<file path="src/rtl/wspr_symbol_scheduler_pkg.sv">
// Shared types and constants for the WSPR symbol scheduler.
package wspr_pkg;

    localparam int NUM_SYMBOLS           = 162;
    localparam int SYMBOL_CYCLES_DEFAULT = 6826667;   // 8192/12000 s at 10 MHz

    typedef logic [1:0] wspr_sym_t;

    typedef enum logic [1:0] {
        IDLE  = 2'd0,
        ARM   = 2'd1,
        FETCH = 2'd2,
        HOLD  = 2'd3
    } sched_state_t;

endpackage

</file>
<file path="src/rtl/wspr_symbol_scheduler_if.sv">
// Symbol buffer read bus plus the symbol stream handed to the tone generator.
interface wspr_symbol_scheduler_if #(parameter int ADDR_W = 8);
    import wspr_pkg::*;

    logic [ADDR_W-1:0] sym_addr;
    wspr_sym_t         sym_data;
    wspr_sym_t         current;
    logic              symbol_strobe;
    logic              tx_active;
    logic              done;

    modport master (
        output sym_addr, current, symbol_strobe, tx_active, done,
        input  sym_data
    );

    modport slave (
        input  sym_addr, current, symbol_strobe, tx_active, done,
        output sym_data
    );
endinterface

</file>
<file path="src/rtl/wspr_start_sync.sv">
// Two-flop synchroniser for the asynchronous start pad, followed by a
// registered rising-edge detector so a held level fires only once.
module wspr_start_sync (
    input  logic clk,
    input  logic rst_n,
    input  logic start,
    output logic start_pulse
);
    logic sync1_reg, sync2_reg, sync3_reg, pulse_reg;

    // Synchronise, delay once more, and register the 0->1 transition
    always_ff @(posedge clk or negedge rst_n) begin
        if (!rst_n) begin
            sync1_reg <= 1'b0;
            sync2_reg <= 1'b0;
            sync3_reg <= 1'b0;
            pulse_reg <= 1'b0;
        end else begin
            sync1_reg <= start;
            sync2_reg <= sync1_reg;
            sync3_reg <= sync2_reg;
            pulse_reg <= sync2_reg & ~sync3_reg;
        end
    end

    assign start_pulse = pulse_reg;
endmodule

</file>
<file path="src/rtl/wspr_symbol_scheduler.sv">
// Sequences one WSPR transmission: fetches 162 channel symbols from the
// encoder buffer and holds each on `current` for SYMBOL_CYCLES clocks.
// Optional feature macro WSPR_SLOT_SYNC_EN: after a start request, wait in
// ARM for slot_tick before fetching the first symbol.
module wspr_symbol_scheduler
    import wspr_pkg::*;
#(
    parameter int SYMBOL_CYCLES = SYMBOL_CYCLES_DEFAULT,
    parameter int ADDR_W        = 8,
    parameter int CNT_W         = 23
) (
    input  logic clk,
    input  logic rst_n,
    input  logic start,
    input  logic abort,
    input  logic encoding_valid,
    input  logic slot_tick,
    wspr_symbol_scheduler_if.master bus
);
    localparam logic [1:0] S_IDLE  = 2'(IDLE);
    localparam logic [1:0] S_ARM   = 2'(ARM);
    localparam logic [1:0] S_FETCH = 2'(FETCH);
    localparam logic [1:0] S_HOLD  = 2'(HOLD);

    localparam logic [CNT_W-1:0]  CNT_LOAD   = CNT_W'(SYMBOL_CYCLES - 1);
    localparam logic [ADDR_W-1:0] IDX_LAST   = ADDR_W'(NUM_SYMBOLS - 1);
    localparam logic [ADDR_W:0]   IDX_LAST_W = (ADDR_W+1)'(NUM_SYMBOLS - 1);

`ifdef WSPR_SLOT_SYNC_EN
    localparam logic [1:0] S_AFTER_START = S_ARM;
    logic slot_go;
    assign slot_go = slot_tick;
`else
    // slot_tick stays on the port list so both builds share one interface
    localparam logic [1:0] S_AFTER_START = S_FETCH;
    logic slot_go;
    logic slot_tick_unused;
    assign slot_go          = 1'b0;
    assign slot_tick_unused = slot_tick;
`endif

    logic              start_pulse;
    logic [1:0]        state_reg;
    logic [CNT_W-1:0]  cnt_reg;
    logic [ADDR_W-1:0] idx_reg;
    logic [ADDR_W-1:0] addr_reg;
    wspr_sym_t         current_reg;
    logic              strobe_reg;
    logic              active_reg;
    logic              done_reg;

    logic              stop_req;
    logic              last_sym;
    logic [ADDR_W:0]   ahead_wide;
    logic [ADDR_W-1:0] ahead_addr;

    wspr_start_sync u_start_sync (
        .clk         (clk),
        .rst_n       (rst_n),
        .start       (start),
        .start_pulse (start_pulse)
    );

    // An abort or a vanished message cancels anything past IDLE
    assign stop_req = abort | ~encoding_valid;
    assign last_sym = (idx_reg == IDX_LAST);

    // Prefetch address for the symbol after next, clamped to the final symbol
    assign ahead_wide = {1'b0, idx_reg} + (ADDR_W+1)'(2);
    assign ahead_addr = (ahead_wide > IDX_LAST_W) ? IDX_LAST : ahead_wide[ADDR_W-1:0];

    // Scheduler FSM with symbol timer, symbol index and buffer address
    always_ff @(posedge clk or negedge rst_n) begin
        if (!rst_n) begin
            state_reg   <= S_IDLE;
            cnt_reg     <= '0;
            idx_reg     <= '0;
            addr_reg    <= '0;
            current_reg <= '0;
            strobe_reg  <= 1'b0;
            active_reg  <= 1'b0;
            done_reg    <= 1'b0;
        end else begin
            strobe_reg <= 1'b0;
            done_reg   <= 1'b0;
            if (state_reg != S_IDLE && stop_req) begin
                state_reg   <= S_IDLE;
                cnt_reg     <= '0;
                idx_reg     <= '0;
                addr_reg    <= '0;
                current_reg <= '0;
                active_reg  <= 1'b0;
            end else begin
                case (state_reg)
                    S_IDLE: begin
                        cnt_reg <= '0;
                        idx_reg <= '0;
                        if (start_pulse && encoding_valid) begin
                            state_reg <= S_AFTER_START;
                            addr_reg  <= '0;
                        end
                    end
                    S_ARM: begin
                        if (slot_go) begin
                            state_reg <= S_FETCH;
                        end
                    end
                    S_FETCH: begin
                        state_reg   <= S_HOLD;
                        current_reg <= bus.sym_data;
                        strobe_reg  <= 1'b1;
                        active_reg  <= 1'b1;
                        idx_reg     <= '0;
                        cnt_reg     <= CNT_LOAD;
                        addr_reg    <= ADDR_W'(1);
                    end
                    S_HOLD: begin
                        if (cnt_reg != '0) begin
                            cnt_reg <= cnt_reg - 1'b1;
                        end else if (last_sym) begin
                            state_reg   <= S_IDLE;
                            current_reg <= '0;
                            active_reg  <= 1'b0;
                            done_reg    <= 1'b1;
                            addr_reg    <= '0;
                            idx_reg     <= '0;
                            cnt_reg     <= '0;
                        end else begin
                            current_reg <= bus.sym_data;
                            strobe_reg  <= 1'b1;
                            idx_reg     <= idx_reg + 1'b1;
                            cnt_reg     <= CNT_LOAD;
                            addr_reg    <= ahead_addr;
                        end
                    end
                    default: state_reg <= S_IDLE;
                endcase
            end
        end
    end

    assign bus.sym_addr      = addr_reg;
    assign bus.current       = current_reg;
    assign bus.symbol_strobe = strobe_reg;
    assign bus.tx_active     = active_reg;
    assign bus.done          = done_reg;
endmodule

</file>
<file path="src/flat_wrapper.sv">
// flat-port wrapper written by rule: the top's interface ports become plain ports
module wspr_symbol_scheduler_flat import wspr_pkg::*;
#(
    parameter int SYMBOL_CYCLES = SYMBOL_CYCLES_DEFAULT,
    parameter int ADDR_W        = 8,
    parameter int CNT_W         = 23
)
  (clk, rst_n, start, abort, encoding_valid, slot_tick, bus_sym_addr, bus_current, bus_symbol_strobe, bus_tx_active, bus_done, bus_sym_data);
  wspr_symbol_scheduler_if #(.ADDR_W(ADDR_W)) bus_i ();
  input  logic clk;
  input  logic rst_n;
  input  logic start;
  input  logic abort;
  input  logic encoding_valid;
  input  logic slot_tick;
  output wire logic [$bits(bus_i.sym_addr)-1:0] bus_sym_addr;
  output wire logic [$bits(bus_i.current)-1:0] bus_current;
  output wire logic [$bits(bus_i.symbol_strobe)-1:0] bus_symbol_strobe;
  output wire logic [$bits(bus_i.tx_active)-1:0] bus_tx_active;
  output wire logic [$bits(bus_i.done)-1:0] bus_done;
  input wire logic [$bits(bus_i.sym_data)-1:0] bus_sym_data;
  assign bus_sym_addr = bus_i.sym_addr;
  assign bus_current = bus_i.current;
  assign bus_symbol_strobe = bus_i.symbol_strobe;
  assign bus_tx_active = bus_i.tx_active;
  assign bus_done = bus_i.done;
  assign bus_i.sym_data = bus_sym_data;
  wspr_symbol_scheduler #(.SYMBOL_CYCLES(SYMBOL_CYCLES), .ADDR_W(ADDR_W), .CNT_W(CNT_W)) u_core (.clk(clk), .rst_n(rst_n), .start(start), .abort(abort), .encoding_valid(encoding_valid), .slot_tick(slot_tick), .bus(bus_i));
endmodule
</file>
<file path="config.mk">
export PLATFORM = ihp-sg13g2
export DESIGN_NAME = wspr_symbol_scheduler_flat
export DESIGN_NICKNAME = d
export VERILOG_FILES = /design/src/rtl/wspr_symbol_scheduler_pkg.sv /design/src/rtl/wspr_symbol_scheduler_if.sv /design/src/rtl/wspr_start_sync.sv /design/src/rtl/wspr_symbol_scheduler.sv /design/src/flat_wrapper.sv
export SDC_FILE = /design/constraint.sdc
export NUM_CORES = 1
export LEC_CHECK = 0
export ABC_AREA = 1
export BUFFER_PORTS_ARGS = -buffer_cell sg13g2_buf_2
export CAP_MARGIN = 20
export CORE_ASPECT_RATIO = 1.25
export CORE_MARGIN = 25
export CORE_UTILIZATION = 50
export CTS_CLUSTER_SIZE = 5
export DETAILED_ROUTE_END_ITERATION = 7
export PLACE_DENSITY_LB_ADDON = 0.1
export SETUP_SLACK_MARGIN = 0.5
export SKIP_LAST_GASP = 1
export SYNTH_ARGS = -nofsm -noshare
export SYNTH_HDL_FRONTEND = slang
export SYNTH_SLANG_ARGS = --single-unit
</file>
<file path="constraint.sdc">
create_clock -name clk -period 2.1 [get_ports clk]
set_clock_uncertainty 0.1 [all_clocks]
set_input_delay 0.42 -clock clk [delete_from_list [all_inputs] [get_ports clk]]
set_output_delay 0.42 -clock clk [all_outputs]
set_load 0.005 [all_outputs]
</file>
<file path="ihp-sg13g2_excerpts/config.mk">
# Some lines of ihp-sg13g2/config.mk
# A value set with ?= is a default, which the design's own settings replace.
export DONT_USE_CELLS += \
sg13g2_lgcp_1 \
sg13g2_sighold \
sg13g2_slgcp_1 \
sg13g2_dfrbp_2
export MIN_ROUTING_LAYER    ?= Metal2
export MAX_ROUTING_LAYER    ?= Metal5
</file>
<file path="ihp-sg13g2_excerpts/tech.lef">
# Some lines of ihp-sg13g2/lef/sg13g2_tech.lef
LAYER Metal1
  TYPE ROUTING ;
  DIRECTION HORIZONTAL ;
  PITCH 0.42 ;
  WIDTH 0.16 ;
END Metal1
LAYER Metal2
  TYPE ROUTING ;
  DIRECTION VERTICAL ;
  PITCH 0.48 ;
  WIDTH 0.20 ;
END Metal2
LAYER Metal3
  TYPE ROUTING ;
  DIRECTION HORIZONTAL ;
  PITCH 0.42 ;
  WIDTH 0.20 ;
END Metal3
LAYER Metal4
  TYPE ROUTING ;
  DIRECTION VERTICAL ;
  PITCH 0.48 ;
  WIDTH 0.20 ;
END Metal4
LAYER Metal5
  TYPE ROUTING ;
  DIRECTION HORIZONTAL ;
  PITCH 0.42 ;
  WIDTH 0.20 ;
END Metal5
# Some lines of ihp-sg13g2/lef/sg13g2_stdcell.lef
SITE CoreSite
  CLASS CORE ;
  SIZE 0.48 BY 3.78 ;
END CoreSite
</file>
<file path="ihp-sg13g2_excerpts/setRC.tcl">
# Some lines of ihp-sg13g2/setRC.tcl
# kohm/um and pF/um, for estimates until the routed wires are extracted.
set_layer_rc -layer Metal2 -resistance 2.53519E-03 -capacitance 1.69121E-04
set_layer_rc -layer Metal3 -resistance 1.54329E-03 -capacitance 1.82832E-04
set_layer_rc -layer Metal4 -resistance 6.31424E-04 -capacitance 1.66454E-04
set_layer_rc -layer Metal5 -resistance 6.84051E-04 -capacitance 8.57431E-05
set_wire_rc -signal -resistance 2.07259E-03 -capacitance 1.73072E-04
set_wire_rc -clock -resistance 2.48603E-03 -capacitance 1.44812E-04
</file>
<file path="ihp-sg13g2_excerpts/cells.lib">
/* An excerpt, not the whole library; the values are those that the flow read. It holds, for a
   selection of cell families, the type with the most total area after synthesis (run 1). It also
   covers part of the worst setup path after layout (run 1). Some of that path's arcs have their
   delay table, in full. The other tables are samples, cut to their first index points. Other cells,
   attributes and tables are omitted. */
/* ihp-sg13g2/lib/sg13g2_stdcell_typ_1p20V_25C.lib */
library (sg13g2_stdcell_typ_1p20V_25C) {
  delay_model : table_lookup;
  capacitive_load_unit (1,pf);
  leakage_power_unit : "1pW";
  time_unit : "1ns";
  voltage_unit : "1V";
  nom_temperature : 25;
  nom_voltage : 1.2;
  operating_conditions (sg13g2_stdcell_typ_1p20V_25C) {
    process : 1;
    temperature : 25;
    voltage : 1.2;
  }
  power_lut_template (POWER_7x7ds1) {
    variable_1 : input_transition_time;
    variable_2 : total_output_net_capacitance;
  }
  lu_table_template (TIMING_DELAY_7x7ds1) {
    variable_1 : input_net_transition;
    variable_2 : total_output_net_capacitance;
  }
  power_lut_template (passive_POWER_7x1ds1) {
    variable_1 : input_transition_time;
  }
  cell (sg13g2_buf_16) {
    area : 45.36;
    pin (X) {
      direction : "output";
      function : "A";
      max_capacitance : 4.8;
      timing () {
        related_pin : "A";
        timing_sense : positive_unate;
        timing_type : combinational;
        cell_rise (TIMING_DELAY_7x7ds1) {
          index_1 ("0.0186, 0.0966, 0.174, 0.3294, 0.6408, 1.263, 2.5074");
          index_2 ("0.001, 0.3744, 0.624, 1.0368, 1.728, 2.88, 4.8");
          values ( \
            "0.0559696, 0.129942, 0.174003, 0.246122, 0.366899, 0.567565, 0.901839", \
            "0.09361, 0.168776, 0.212744, 0.284899, 0.405533, 0.606663, 0.940961", \
            "0.118026, 0.195208, 0.238981, 0.311206, 0.431669, 0.632459, 0.966917", \
            "0.153532, 0.234971, 0.278392, 0.350112, 0.470125, 0.670778, 1.00496", \
            "0.20233, 0.294003, 0.336776, 0.408536, 0.527923, 0.72739, 1.06152", \
            "0.267844, 0.375442, 0.419163, 0.490642, 0.60992, 0.808407, 1.14129", \
            "0.357741, 0.487835, 0.534002, 0.609052, 0.728364, 0.926306, 1.25873" \
          );
        }
      }
    }
    pin (A) {
      direction : "input";
      capacitance : 0.0170499;
    }
  }
  cell (sg13g2_dfrbpq_1) {
    area : 48.9888;
    cell_leakage_power : 510.516;
    pin (Q) {
      direction : "output";
      function : "IQ";
      max_capacitance : 0.3;
    }
    pin (CLK) {
      direction : "input";
      capacitance : 0.00276968;
      internal_power () {
        rise_power (passive_POWER_7x1ds1) {
          index_1 ("0.0186, 0.0966, 0.174");
          values ( \
            "0.0110468, 0.0106605, 0.0106869" \
          );
        }
      }
    }
    pin (D) {
      direction : "input";
      capacitance : 0.00141962;
    }
    pin (RESET_B) {
      direction : "input";
      capacitance : 0.00508666;
    }
    ff (IQ,IQN) {
      clear : "RESET_B'";
      clocked_on : "CLK";
      next_state : "D";
    }
  }
  cell (sg13g2_dfrbpq_2) {
    area : 50.8032;
    pin (Q) {
      direction : "output";
      function : "IQ";
      max_capacitance : 0.6;
      timing () {
        related_pin : "CLK";
        timing_sense : non_unate;
        timing_type : rising_edge;
        cell_fall (TIMING_DELAY_7x7ds1) {
          index_1 ("0.0186, 0.0966, 0.174, 0.3294, 0.6408, 1.263, 2.5074");
          index_2 ("0.001, 0.0468, 0.078, 0.1296, 0.216, 0.36, 0.6");
          values ( \
            "0.166796, 0.229169, 0.264228, 0.321604, 0.417295, 0.576601, 0.841756", \
            "0.204373, 0.266674, 0.301771, 0.359087, 0.454836, 0.614001, 0.879566", \
            "0.229688, 0.291984, 0.327085, 0.384473, 0.480137, 0.639458, 0.904642", \
            "0.266348, 0.328652, 0.363775, 0.42114, 0.516847, 0.676008, 0.941281", \
            "0.317347, 0.379652, 0.414753, 0.472102, 0.567793, 0.727, 0.992259", \
            "0.386113, 0.448498, 0.483598, 0.540978, 0.636648, 0.795895, 1.06114", \
            "0.47277, 0.535037, 0.570129, 0.627507, 0.723248, 0.882508, 1.14765" \
          );
        }
      }
    }
    pin (CLK) {
      direction : "input";
      capacitance : 0.00277906;
    }
    pin (D) {
      direction : "input";
      capacitance : 0.00142328;
    }
    pin (RESET_B) {
      direction : "input";
      capacitance : 0.00513072;
    }
    ff (IQ,IQN) {
      clear : "RESET_B'";
      clocked_on : "CLK";
      next_state : "D";
    }
  }
  cell (sg13g2_inv_1) {
    area : 5.4432;
    cell_leakage_power : 63.0032;
    pin (Y) {
      direction : "output";
      function : "!(A)";
      max_capacitance : 0.3;
    }
    pin (A) {
      direction : "input";
      capacitance : 0.00286745;
    }
  }
  cell (sg13g2_nand2_1) {
    area : 7.2576;
    cell_leakage_power : 81.2456;
    pin (Y) {
      direction : "output";
      function : "!(A*B)";
      max_capacitance : 0.3;
      internal_power () {
        related_pin : "B";
        rise_power (POWER_7x7ds1) {
          index_1 ("0.0186, 0.0966, 0.174");
          index_2 ("0.001, 0.0234, 0.039");
          values ( \
            "0.00191815, 0.00206323, 0.00203896", \
            "0.00176814, 0.00192937, 0.00193448", \
            "0.00188254, 0.00186873, 0.00190522" \
          );
        }
      }
    }
    pin (A) {
      direction : "input";
      capacitance : 0.00288593;
    }
    pin (B) {
      direction : "input";
      capacitance : 0.00297812;
    }
  }
  cell (sg13g2_nor2_1) {
    area : 7.2576;
    cell_leakage_power : 82.9235;
    pin (Y) {
      direction : "output";
      function : "!(A+B)";
      max_capacitance : 0.3;
    }
    pin (A) {
      direction : "input";
      capacitance : 0.00304068;
    }
    pin (B) {
      direction : "input";
      capacitance : 0.00291906;
    }
  }
  cell (sg13g2_nor3_2) {
    area : 16.3296;
    pin (Y) {
      direction : "output";
      function : "!(A+B+C)";
      max_capacitance : 0.6;
      timing () {
        related_pin : "C";
        timing_sense : negative_unate;
        timing_type : combinational;
        cell_fall (TIMING_DELAY_7x7ds1) {
          index_1 ("0.0186, 0.0966, 0.174, 0.3294, 0.6408, 1.263, 2.5074");
          index_2 ("0.001, 0.0468, 0.078, 0.1296, 0.216, 0.36, 0.6");
          values ( \
            "0.0219158, 0.0750388, 0.109612, 0.166759, 0.262387, 0.421814, 0.687382", \
            "0.0433905, 0.121461, 0.158881, 0.217158, 0.312757, 0.472176, 0.737876", \
            "0.0543906, 0.156197, 0.200116, 0.263631, 0.361862, 0.52141, 0.786924", \
            "0.0677191, 0.208145, 0.264289, 0.341338, 0.451942, 0.617763, 0.884254", \
            "0.0840272, 0.283749, 0.360884, 0.462441, 0.600295, 0.792951, 1.07718", \
            "0.100625, 0.386853, 0.497984, 0.638178, 0.825801, 1.07197, 1.41163", \
            "0.110892, 0.514108, 0.677646, 0.884244, 1.14497, 1.48558, 1.93061" \
          );
        }
      }
    }
    pin (A) {
      direction : "input";
      capacitance : 0.00575969;
    }
    pin (B) {
      direction : "input";
      capacitance : 0.0057518;
    }
    pin (C) {
      direction : "input";
      capacitance : 0.00557185;
    }
  }
  cell (sg13g2_o21ai_1) {
    area : 9.072;
    cell_leakage_power : 126.64;
    pin (Y) {
      direction : "output";
      function : "!((A1+A2)*B1)";
      max_capacitance : 0.3;
    }
    pin (A1) {
      direction : "input";
      capacitance : 0.00337155;
    }
    pin (A2) {
      direction : "input";
      capacitance : 0.0033406;
    }
    pin (B1) {
      direction : "input";
      capacitance : 0.00320963;
    }
  }
}
</file>
**The excerpt's cells in the synthesized netlist (run 1)**

Cells by type:

| cell | number | area of all instances (um^2) |
|---|---|---|
| dfrbpq_1 | 50 | 2449.4 |
| nand2_1 | 72 | 522.5 |
| nor2_1 | 39 | 283.0 |
| o21ai_1 | 27 | 244.9 |
| inv_1 | 34 | 185.1 |
| nor3_2 | 2 | 32.7 |
| other types (17) | 81 | 843.7 |
| total | 305 | 4561.4 |

**Slew, load and delay along the final worst setup path (run 1)**

Loads are pin plus wire capacitance. Wire resistance can move a delay away from a plain table lookup.

- Kind: register to register
- Launch clock arrival: 0.2323 ns

Arc by arc:

| cell | arc | transitions | input wire delay (ns) | input slew (ns) | load (pF) | arc delay (ns) |
|---|---|---|---|---|---|---|
| dfrbpq_2 | CLK->Q | rise->fall | 0.0000 | 0.0496 | 0.0132 | 0.1982 |
| nor2_2 | A->Y | fall->rise | 0.0002 | 0.0334 | 0.0146 | 0.0850 |
| nand4_1 | A->Y | rise->fall | 0.0003 | 0.0762 | 0.0096 | 0.1468 |
| nor3_2 | C->Y | fall->rise | 0.0001 | 0.1404 | 0.0079 | 0.1110 |
| nand4_1 | A->Y | rise->fall | 0.0001 | 0.1004 | 0.0097 | 0.1571 |
| nor3_2 | C->Y | fall->rise | 0.0001 | 0.1447 | 0.0091 | 0.1179 |
| nand4_1 | A->Y | rise->fall | 0.0001 | 0.1074 | 0.0112 | 0.1717 |
| nand2_2 | B->Y | fall->rise | 0.0002 | 0.1710 | 0.0176 | 0.0991 |
| nand2_2 | A->Y | rise->fall | 0.0001 | 0.0728 | 0.0259 | 0.1044 |
| buf_4 | A->X | fall->fall | 0.0004 | 0.0933 | 0.0120 | 0.1060 |
| buf_8 | A->X | fall->fall | 0.0002 | 0.0265 | 0.0469 | 0.0826 |
| inv_16 | A->Y | fall->rise | 0.0008 | 0.0321 | 0.0660 | 0.0338 |
| buf_16 | A->X | rise->rise | 0.0015 | 0.0271 | 0.0423 | 0.0681 |
| nor3_2 | C->Y | rise->fall | 0.0007 | 0.0244 | 0.0028 | 0.0257 |

- Arrival: 1.7443 ns
- Data required time: 2.1169 ns
- Setup slack: 0.3726 ns

==> flow_metrics.py, run 1 <==
metrics = {
    "die": {
        "io_pins": 21,
        "die_x_um": 135,
        "core_area_um2": 8670,
        "taps": 0,
        "start_util": 0.526,
        "rows": 27,
        "die-area_um2": 21200,
        "die_h_um": 157,
    },
    "yosys": {
        "synth_fp_nets": 313,
        "synthCells": 305,
        "synth_area_leaders": "dfrbpq_1 (54%), nand2_1 (11%), nor2_1 (6.2%), o21ai_1 (5.4%), inv_1 (4.1%)",
        "yosysTopAreaCellShare": 0.537,
        "synth.cell_area_um2": 4560,
        "ys_warn_count": 1,
        "ys_types": 23,
        "syn_avg_cell_area_um2": 15.0,
        "ys_ff_latch": 50,
        "yosysTopAreaCell": "dfrbpq_1",
        "yosysSeqAreaShare": 0.537,
    },
    "timing": {
        "finalCriticalPeriod_ns": 1.73,
        "finalWorstSetupSlack_ns": 0.373,
        "setup_viol": 0,
        "drv_fanout": 0,
        "max_slew_margin": 0.878,
        "worst_pin_slew_ns": 0.307,
        "hold_violations": 0,
        "slew_violations": 0,
        "setup_tns_ns": 0,
        "rsz0062_at_grt": "yes",
        "min_period_over_period": 0.823,
        "max_freq_mhz": 579,
    },
    "critical_path": {
        "startpoint_type": "flop",
        "worst-setup-path-type": "reg2reg",
        "cp_max_fo": 6,
        "critPathBufInv": 4,
        "cpMaxStageDelayCell": "dfrbpq_2",
        "regToRegEndpoint": "u_core.cnt_reg[2]",
        "r2r_start": "u_core.cnt_reg[1]",
        "worst-r2r-setup-slack_ns": 0.37,
        "path_cells": "nor2_2, nand4_1, nor3_2, nand4_1, nor3_2, nand4_1, nand2_2, nand2_2, buf_4, buf_8, inv_16, buf_16, nor3_2",
        "cp_num_cells": 13,
        "cp.required_ns": 2.12,
        "critPathTopFamily": "simple AND/OR/NAND/NOR gates",
        "arrival_ns": 1.74,
        "cp-endpoint": "u_core.cnt_reg[2]",
        "rr_worst_depth": 13,
        "cp-end-kind": "flop",
        "cpPeakStageDelay_ns": 0.20,
        "startpoint": "u_core.cnt_reg[1]",
    },
    "layout": {
        "finalInstanceArea_um2": 5520,
        "syn2layout_area_growth_pct": 21.0,
        "largest_reg_flops": 23,
        "utilization": 0.636,
        "final_layout_size_suffix_gt1_frac": 0.216,
        "antenna_cells": 0,
        "final_nets": 388,
    },
    "global_routing": {
        "grt_pass1_wl_um": 13100,
        "grt_pass1_vias": 2189,
        "track_usage": 0.0556,
        "grt_overflow": 0,
        "antenna_found_initial": 0,
        "grt_max_degree": 9,
    },
    "routing": {
        "wl_metal3_um": 3060,
        "wl_metal2_um": 4520,
        "drtIter0Drc": 163,
        "firstDrtPassIters": 4,
        "drc_errors": 0,
        "drt-total-wl_um": 8130,
        "ant_nets": 0,
        "vias": 2221,
        "vias_per_cell": 5.78,
        "dr_wl_metal4_um": 551,
        "wl_per_cell_um": 21.2,
    },
    "pwr": {
        "combPwrFrac": 0.318,
        "p_clk_frac": 0.133,
        "p_switching_mw": 0.795,
        "vdd_drop_max_mv": 6.63,
        "cell_internal_pwr_mw": 2.09,
        "p_leak_nw": 222,
        "p_seq_frac": 0.549,
        "swShare": 0.276,
        "pwr_density_cell_nw_per_um2": 522,
        "p_total_mw": 2.88,
    },
    "place": {
        "dpl_worst_slack_ns": 0.211,
        "port_buffers": 19,
        "globalplace.congestion": 0.523,
        "place_area_um2": 4960,
        "hpwl_um": 5860,
    },
    "clock_network": {
        "htree_levels": 3,
        "clk_pin_slew_ns": 0.05,
        "cts_buffers": 9,
        "clock_sinks": 50,
        "clk_path_buf_depth": 2,
        "cts_tree": "done",
        "clock_latency_ns": 0.23,
        "cts-root-buf": "buf_4",
        "cts_hold_buf": 0,
    },
    "run_status": {
        "outcome": "finished clean",
    },
    "worst_hold_path": {
        "hold_class": "reg2reg",
    },
    "flow_run": {
        "drv_cap": 0,
    },
}
-- metal layers --
| layer | vias up | global-route usage | part of all wire |
|---|---|---|---|
| Metal3 | 79 | 0.0750 | 0.38 |
| Metal4 | 0 | 0 | 0.068 |
| Metal5 | - | 0 | 0 |
| Metal2 | 958 | 0.157 | 0.56 |
| Metal1 | 1184 | - | - |
-- power groups by stage --
stage / Combinational (mW) / Clock, mW / Sequential, mW
finish: 0.916 / 0.384 / 1.58
global route: 1.02 / 0.434 / 1.59
CTS: 0.866 / 0.399 / 1.58
detailed placement: 0.718 / 0 / 1.60
global placement: 0.709 / 0 / 1.60
floorplan: 0.512 / 0 / 1.59
-- cells in the final DEF (no fill, tap or decap) --
| master | Yosys | final |
|---|---|---|
| nor3_1 | 10 | 8 |
| a21oi_1 | 12 | 8 |
| nor2b_1 | 4 | 3 |
| o21ai_1 | 27 | 27 |
| dfrbpq_1 | 50 | 47 |
| buf_16 | 0 | 1 |
| nand3b_1 | 2 | 2 |
| nor4_1 | 5 | 5 |
| buf_4 | 0 | 11 |
| inv_2 | 1 | 3 |
| nor2b_2 | 1 | 2 |
| nor3_2 | 2 | 4 |
| nand4_1 | 6 | 6 |
| buf_8 | 0 | 5 |
| a21o_1 | 2 | 2 |
| nor2_1 | 39 | 29 |
| dfrbpq_2 | 0 | 3 |
| nor2_2 | 1 | 11 |
| nand2_2 | 2 | 10 |
| xnor2_1 | 8 | 8 |
| nand2b_2 | 0 | 1 |
| nand3_1 | 12 | 12 |
| inv_16 | 0 | 1 |
| nand2b_1 | 6 | 5 |
| nand2_1 | 72 | 64 |
| buf_1 | 2 | 33 |
| a21oi_2 | 0 | 4 |
| xor2_1 | 5 | 5 |
| buf_2 | 2 | 27 |
| inv_1 | 34 | 37 |
-- final cells by class --
type	instances	area, um2
fillers	476	3150
clock inverters	6	32.7
clock buffers	9	131
inverters	35	225
repair buffers	68	677
multi-input cells	216	2000
flip-flops and latches	50	2450
-- repair_timing --
| action | 4_1_cts | 5_1_grt |
|---|---|---|
| setup buffers | 18 | 4 |
| setup endpoints to repair | 46 | 46 |
| pin swaps | 9 | 11 |
| gates resized for setup | 29 | 13 |
-- synth_stat cells --
cell type and n:
nor2_2 1, dfrbpq_1 50, nor2b_2 1, nor4_1 5
nand2_1 72, a21oi_1 12, a21o_1 2, buf_2 2
nor3_2 2, nand3b_1 2, nor2b_1 4, nand4_1 6
buf_1 2, o21ai_1 27, nand3_1 12, inv_1 34
nand2_2 2, nand2b_1 6, inv_2 1, nor3_1 10
xnor2_1 8, xor2_1 5, nor2_1 39
-- logic make-up after synthesis --
| family | Yosys count | synth area share |
|---|---|---|
| simple gates | 162 | 0.289 |
| flops | 50 | 0.537 |
| buf+inv | 39 | 0.0493 |
| xor+xnor | 13 | 0.0414 |
| compound gates | 41 | 0.0831 |
-- worst reg2reg max path, delay by kind of cell, from the launching register on --
family,cells,stage delay (ns)
simple gates,9,1.03
buf+inv,4,0.29
flops,1,0.20
-- stage by stage --
| stage | cells | hold WS [ns] |
|---|---|---|
| after floorplan | 305 | 0.0836 |
| after CTS | 380 | 0.104 |
| after global placement | 347 | 0.0855 |
| after global routing | 384 | 0.110 |
| final | 384 | 0.104 |
| after detailed placement | 347 | 0.0898 |
-- worst min-delay path by stage --
stage | start | endpoint | depth (start not counted)
final | u_core.u_start_sync.sync1_reg | u_core.u_start_sync.sync2_reg | 0
after global routing | u_core.u_start_sync.sync1_reg | u_core.u_start_sync.sync2_reg | 0
after CTS | u_core.u_start_sync.sync1_reg | u_core.u_start_sync.sync2_reg | 0
after detailed placement | u_core.u_start_sync.sync1_reg | u_core.u_start_sync.sync2_reg | 0
after global placement | u_core.u_start_sync.sync1_reg | u_core.u_start_sync.sync2_reg | 0
after floorplan | u_core.u_start_sync.sync1_reg | u_core.u_start_sync.sync2_reg | 0
No activity file was read; power rests on OpenSTA's default activity.
==> run 2, diff against run 1 <==
==> constraint.sdc (replaced) <==
create_clock -name clk -period 1.7 [get_ports clk]
set_clock_uncertainty 0.1 [all_clocks]
set_input_delay 0.34 -clock clk [delete_from_list [all_inputs] [get_ports clk]]
set_output_delay 0.34 -clock clk [all_outputs]
set_load 0.005 [all_outputs]
==> flow_metrics.py, run 2 (synthesized netlist as in run 1, its figures left out) <==
metrics = {
    "critical_path": {
        "cpMaxStageDelayCell": "dfrbpq_2",
        "startpoint_type": "flop",
        "cpPeakStageDelay_ns": 0.19,
        "worst-setup-path-type": "reg2reg",
        "worst-r2r-setup-slack_ns": -0.08,
        "arrival_ns": 1.80,
        "path_cells": "nor2_2, nand4_1, nor3_2, nand4_1, nor3_2, nand4_1, buf_2, nand2_2, buf_1, nand3_1, buf_8, nand2_1, nand2_1",
        "cp_max_fo": 8,
        "regToRegEndpoint": "u_core.bus.sym_addr[1]",
        "r2r_start": "u_core.cnt_reg[0]",
        "cp-end-kind": "flop",
        "critPathMostFrequentCell": "nand4_1",
        "cp.required_ns": 1.72,
        "rr_worst_depth": 13,
    },
    "routing": {
        "drt-total-wl_um": 8290,
        "dr_wl_metal4_um": 369,
        "drc_errors": 0,
        "vias": 2228,
        "wl_metal2_um": 4640,
        "wl_metal3_um": 3290,
        "ant_nets": 0,
        "firstDrtPassIters": 4,
        "drtIter0Drc": 132,
        "vias_per_cell": 5.63,
        "wl_per_cell_um": 20.9,
    },
    "clock_network": {
        "clk_path_buf_depth": 2,
        "clk_pin_slew_ns": 0.05,
        "clock_sinks": 50,
        "cts_tree": "done",
        "cts_buffers": 9,
        "clock_latency_ns": 0.23,
        "htree_levels": 3,
        "cts-root-buf": "buf_4",
    },
    "global_routing": {
        "track_usage": 0.0570,
        "grt_pass1_vias": 2260,
        "antenna_found_initial": 0,
        "grt_overflow": 0,
        "grt_max_degree": 9,
        "grt_pass1_wl_um": 13600,
    },
    "place": {
        "hpwl_um": 6210,
        "port_buffers": 19,
        "place_area_um2": 5170,
        "dpl_worst_slack_ns": -0.0450,
        "globalplace.congestion": 0.524,
    },
    "layout": {
        "syn2layout_area_growth_pct": 24.0,
        "mostFrequentLayoutCell": "nand2_1",
        "n_fill_cell": 460,
        "antenna_cells": 0,
        "layout_common_cells": "nand2_1 (56), dfrbpq_1 (49), inv_1 (38)",
        "final_nets": 399,
        "finalInstanceArea_um2": 5660,
        "largest_reg_flops": 23,
        "final_layout_size_suffix_gt1_frac": 0.240,
    },
    "flow_run": {
        "drv_cap": 0,
    },
    "timing": {
        "rsz0062_at_grt": "yes",
        "drv_fanout": 0,
        "hold_ws_ns": 0.0936,
        "min_period_over_period": 1.05,
        "setup_viol": 38,
        "hold_violations": 0,
        "slew_violations": 0,
        "worst_pin_slew_ns": 0.312,
        "max_slew_margin": 0.876,
        "max_freq_mhz": 562,
        "finalWorstSetupSlack_ns": -0.0802,
        "setup_tns_ns": -1.60,
        "finalCriticalPeriod_ns": 1.78,
    },
    "die": {
        "io_pins": 21,
        "rows": 27,
        "die-area_um2": 21200,
        "core_area_um2": 8670,
        "die_x_um": 135,
        "die_h_um": 157,
        "start_util": 0.526,
        "taps": 0,
    },
    "pwr": {
        "p_leak_nw": 218,
        "pwr_density_cell_nw_per_um2": 647,
        "p_total_mw": 3.66,
        "vdd_drop_max_mv": 7.04,
    },
    "run_status": {
        "failed_checks": "setup timing",
        "outcome": "finished, violations left",
    },
    "worst_hold_path": {
        "hold_class": "in2reg",
        "whs_path_depth": 1,
        "hold_path_end": "u_core.u_start_sync.sync1_reg",
        "holdCritStartpoint": "start",
    },
}
run 2: timing repair:
item                                    CTS  global route
hold buffers                              0             0
setup buffers                            12             1
pin swaps                                12             3
resized for setup                        18            27
endpoints found under the setup margin   46            46
run 2: layer usage:
metal   global-route usage  share of wire  vias to the layer above
Metal1                   -              -                     1203
Metal2               0.155           0.56                      972
Metal3              0.0806           0.40                       53
Metal4             0.00110          0.044                        0
Metal5                   0              0                        -
run 2: how the worst max path moves through the flow:
| stage | end | startpoint | cells past startpoint |
|---|---|---|---|
| finish | u_core.bus.sym_addr[1] | u_core.cnt_reg[0] | 13 |
| global route | u_core.cnt_reg[13] | u_core.cnt_reg[0] | 12 |
| CTS | u_core.bus.sym_addr[1] | u_core.cnt_reg[0] | 13 |
| detailed placement | u_core.bus.sym_addr[1] | u_core.cnt_reg[0] | 13 |
| global placement | u_core.bus.sym_addr[1] | u_core.cnt_reg[0] | 13 |
| floorplan | u_core.bus.sym_addr[5] | u_core.cnt_reg[0] | 11 |
run 2: area by class of cell:
cell class	count	area, um2	area share
clock buffer	10	138	0.0244
timing repair buffer	79	811	0.143
inverter	35	200	0.0353
clock inverter	6	32.7	0.00577
sequential	50	2450	0.433
multi-input combinational	216	2020	0.358
run 2: power breakdown:
part | internal, mW | total, mW | switching (mW)
sequential | 1.86 | 1.95 | 0.0850
combinational | 0.587 | 1.23 | 0.646
clock | 0.212 | 0.474 | 0.261
total | 2.66 | 3.66 | 0.992
run 2: stage by stage:
step,std cells,util
finish,396,0.652
global route,396,0.652
CTS,395,0.636
detailed placement,367,0.596
global placement,367,0.596
floorplan,305,-
run 2: critical path, delay by kind of cell, from the launching register on:
family	cells	cell delay, ns
simple gates	10	1.04
flops	1	0.19
buf+inv	3	0.33
==> run 3, diff against run 2 <==
--- a/config.mk
+++ b/config.mk
@@ -10,7 +10,7 @@
 export CAP_MARGIN = 20
 export CORE_ASPECT_RATIO = 1.25
 export CORE_MARGIN = 25
-export CORE_UTILIZATION = 50
+export CORE_UTILIZATION = 40
 export CTS_CLUSTER_SIZE = 5
 export DETAILED_ROUTE_END_ITERATION = 7
 export PLACE_DENSITY_LB_ADDON = 0.1
==> flow_metrics.py, run 3 (synthesized netlist as in run 1, its figures left out) <==
metrics = {
    "run_status": {
        "outcome": "finished, violations left",
        "failed_checks": "setup timing",
    },
    "layout": {
        "final_layout_size_suffix_gt1_frac": 0.234,
        "final_cells": 389,
        "largest_reg_flops": 23,
        "finalInstanceArea_um2": 5660,
        "syn2layout_area_growth_pct": 24.0,
        "final_nets": 392,
        "utilization": 0.508,
        "antenna_cells": 0,
        "layout_common_cells": "nand2_1 (49), dfrbpq_1 (49), inv_1 (38)",
    },
    "clock_network": {
        "htree_levels": 3,
        "cts_buffers": 9,
        "clock_latency_ns": 0.24,
        "cts_tree": "done",
        "clk_pin_slew_ns": 0.05,
        "cts-root-buf": "buf_4",
        "clock_sinks": 50,
        "clk_path_buf_depth": 2,
    },
    "timing": {
        "setup_tns_ns": -0.557,
        "worst_pin_slew_ns": 0.311,
        "drv_fanout": 0,
        "max_freq_mhz": 568,
        "slew_violations": 0,
        "max_slew_margin": 0.876,
        "hold_ws_ns": 0.0877,
        "finalWorstSetupSlack_ns": -0.0603,
        "finalCriticalPeriod_ns": 1.76,
        "rsz0062_at_grt": "yes",
        "hold_violations": 0,
        "min_period_over_period": 1.04,
        "setup_viol": 19,
    },
    "pwr": {
        "vdd_drop_max_mv": 8.77,
        "pwr_density_cell_nw_per_um2": 638,
        "p_leak_nw": 366,
        "p_total_mw": 3.61,
    },
    "global_routing": {
        "antenna_found_initial": 0,
        "grt_overflow": 0,
        "grt_max_degree": 9,
        "track_usage": 0.0504,
        "grt_pass1_vias": 2248,
        "grt_pass1_wl_um": 13900,
    },
    "place": {
        "dpl_worst_slack_ns": -0.0483,
        "globalplace.congestion": 0.504,
        "port_buffers": 19,
        "hpwl_um": 6520,
        "place_inst": 366,
        "place_area_um2": 5200,
    },
    "routing": {
        "drtIter0Drc": 108,
        "wl_metal2_um": 5020,
        "vias": 2159,
        "dr_wl_metal4_um": 86,
        "firstDrtPassIters": 4,
        "drc_errors": 0,
        "wl_per_cell_um": 21.8,
        "drt-total-wl_um": 8480,
        "wl_metal3_um": 3370,
        "vias_per_cell": 5.55,
        "ant_nets": 0,
    },
    "critical_path": {
        "arrival_ns": 1.77,
        "cpPeakStageDelay_ns": 0.20,
        "r2r_start": "u_core.cnt_reg[0]",
        "regToRegEndpoint": "u_core.state_reg[1]",
        "worst-r2r-setup-slack_ns": -0.06,
        "cp.required_ns": 1.71,
        "worst-setup-path-type": "reg2reg",
        "cp-end-kind": "flop",
        "path_cells": "nor2_2, nand4_1, nor3_2, nand4_1, nor3_2, nand4_1, buf_2, nand2_2, nand2_2, nor2b_2, buf_2, nor2b_1, nor2_1",
        "critPathMostFrequentCell": "nand4_1",
        "rr_worst_depth": 13,
        "cpMaxStageDelayCell": "dfrbpq_2",
        "cp_max_fo": 3,
        "startpoint_type": "flop",
    },
    "die": {
        "die-area_um2": 24600,
        "rows": 31,
        "core_area_um2": 11100,
        "io_pins": 21,
        "die_x_um": 146,
        "die_h_um": 169,
        "taps": 0,
        "start_util": 0.410,
    },
    "worst_hold_path": {
        "hold_class": "in2reg",
        "whs_path_depth": 1,
        "holdCritStartpoint": "start",
        "hold_path_end": "u_core.u_start_sync.sync1_reg",
    },
    "flow_run": {
        "drv_cap": 0,
    },
}
## run 3: worst max path at each step
| stage | cells after the start | from | slack [ns] | to |
|---|---|---|---|---|
| 2_1_floorplan | 11 | u_core.cnt_reg[0] | -0.07 | u_core.bus.sym_addr[5] |
| 4_1_cts | 12 | u_core.cnt_reg[0] | -0.06 | u_core.idx_reg[6] |
| 3_5_place_dp | 13 | u_core.cnt_reg[0] | -0.05 | u_core.state_reg[1] |
| 6_report | 13 | u_core.cnt_reg[0] | -0.06 | u_core.state_reg[1] |
| 3_3_place_gp | 13 | u_core.cnt_reg[0] | -0.05 | u_core.state_reg[1] |
| 5_1_grt | 12 | u_core.cnt_reg[0] | -0.21 | u_core.idx_reg[6] |
## run 3: where the power goes
group	internal (mW)	switching [mW]
clock network	0.213	0.274
registers	1.86	0.0841
logic	0.540	0.632
## run 3: repair_timing
action / CTS / global route
cloned: 0 / 0
setup endpoints to repair: 46 / 46
setup buffers: 6 / 1
resized for setup: 24 / 16
pin swaps: 7 / 7
hold buffers: 0 / 0
endpoints found under the hold margin: 0 / 0
## run 3: worst max-delay path, delay by kind of cell (launching register included)
kind	cells	cell delay (ns)
buf+inv	2	0.24
flops	1	0.20
simple gates	11	1.11
## run 3: cell type report
class / instances / area [um2]
fillers: 670 / 5480
inverters: 35 / 223
flip-flops and latches: 50 / 2450
repair buffers: 72 / 782
multi-input cells: 216 / 2030
clock buffers: 10 / 138
clock inverters: 6 / 32.7
## run 3: routing by layer
layer,track usage,up-vias,share of wire
Metal4,0,0,0.010
Metal1,-,1186,-
Metal3,0.0698,17,0.40
Metal2,0.141,956,0.59
Metal5,0,-,0
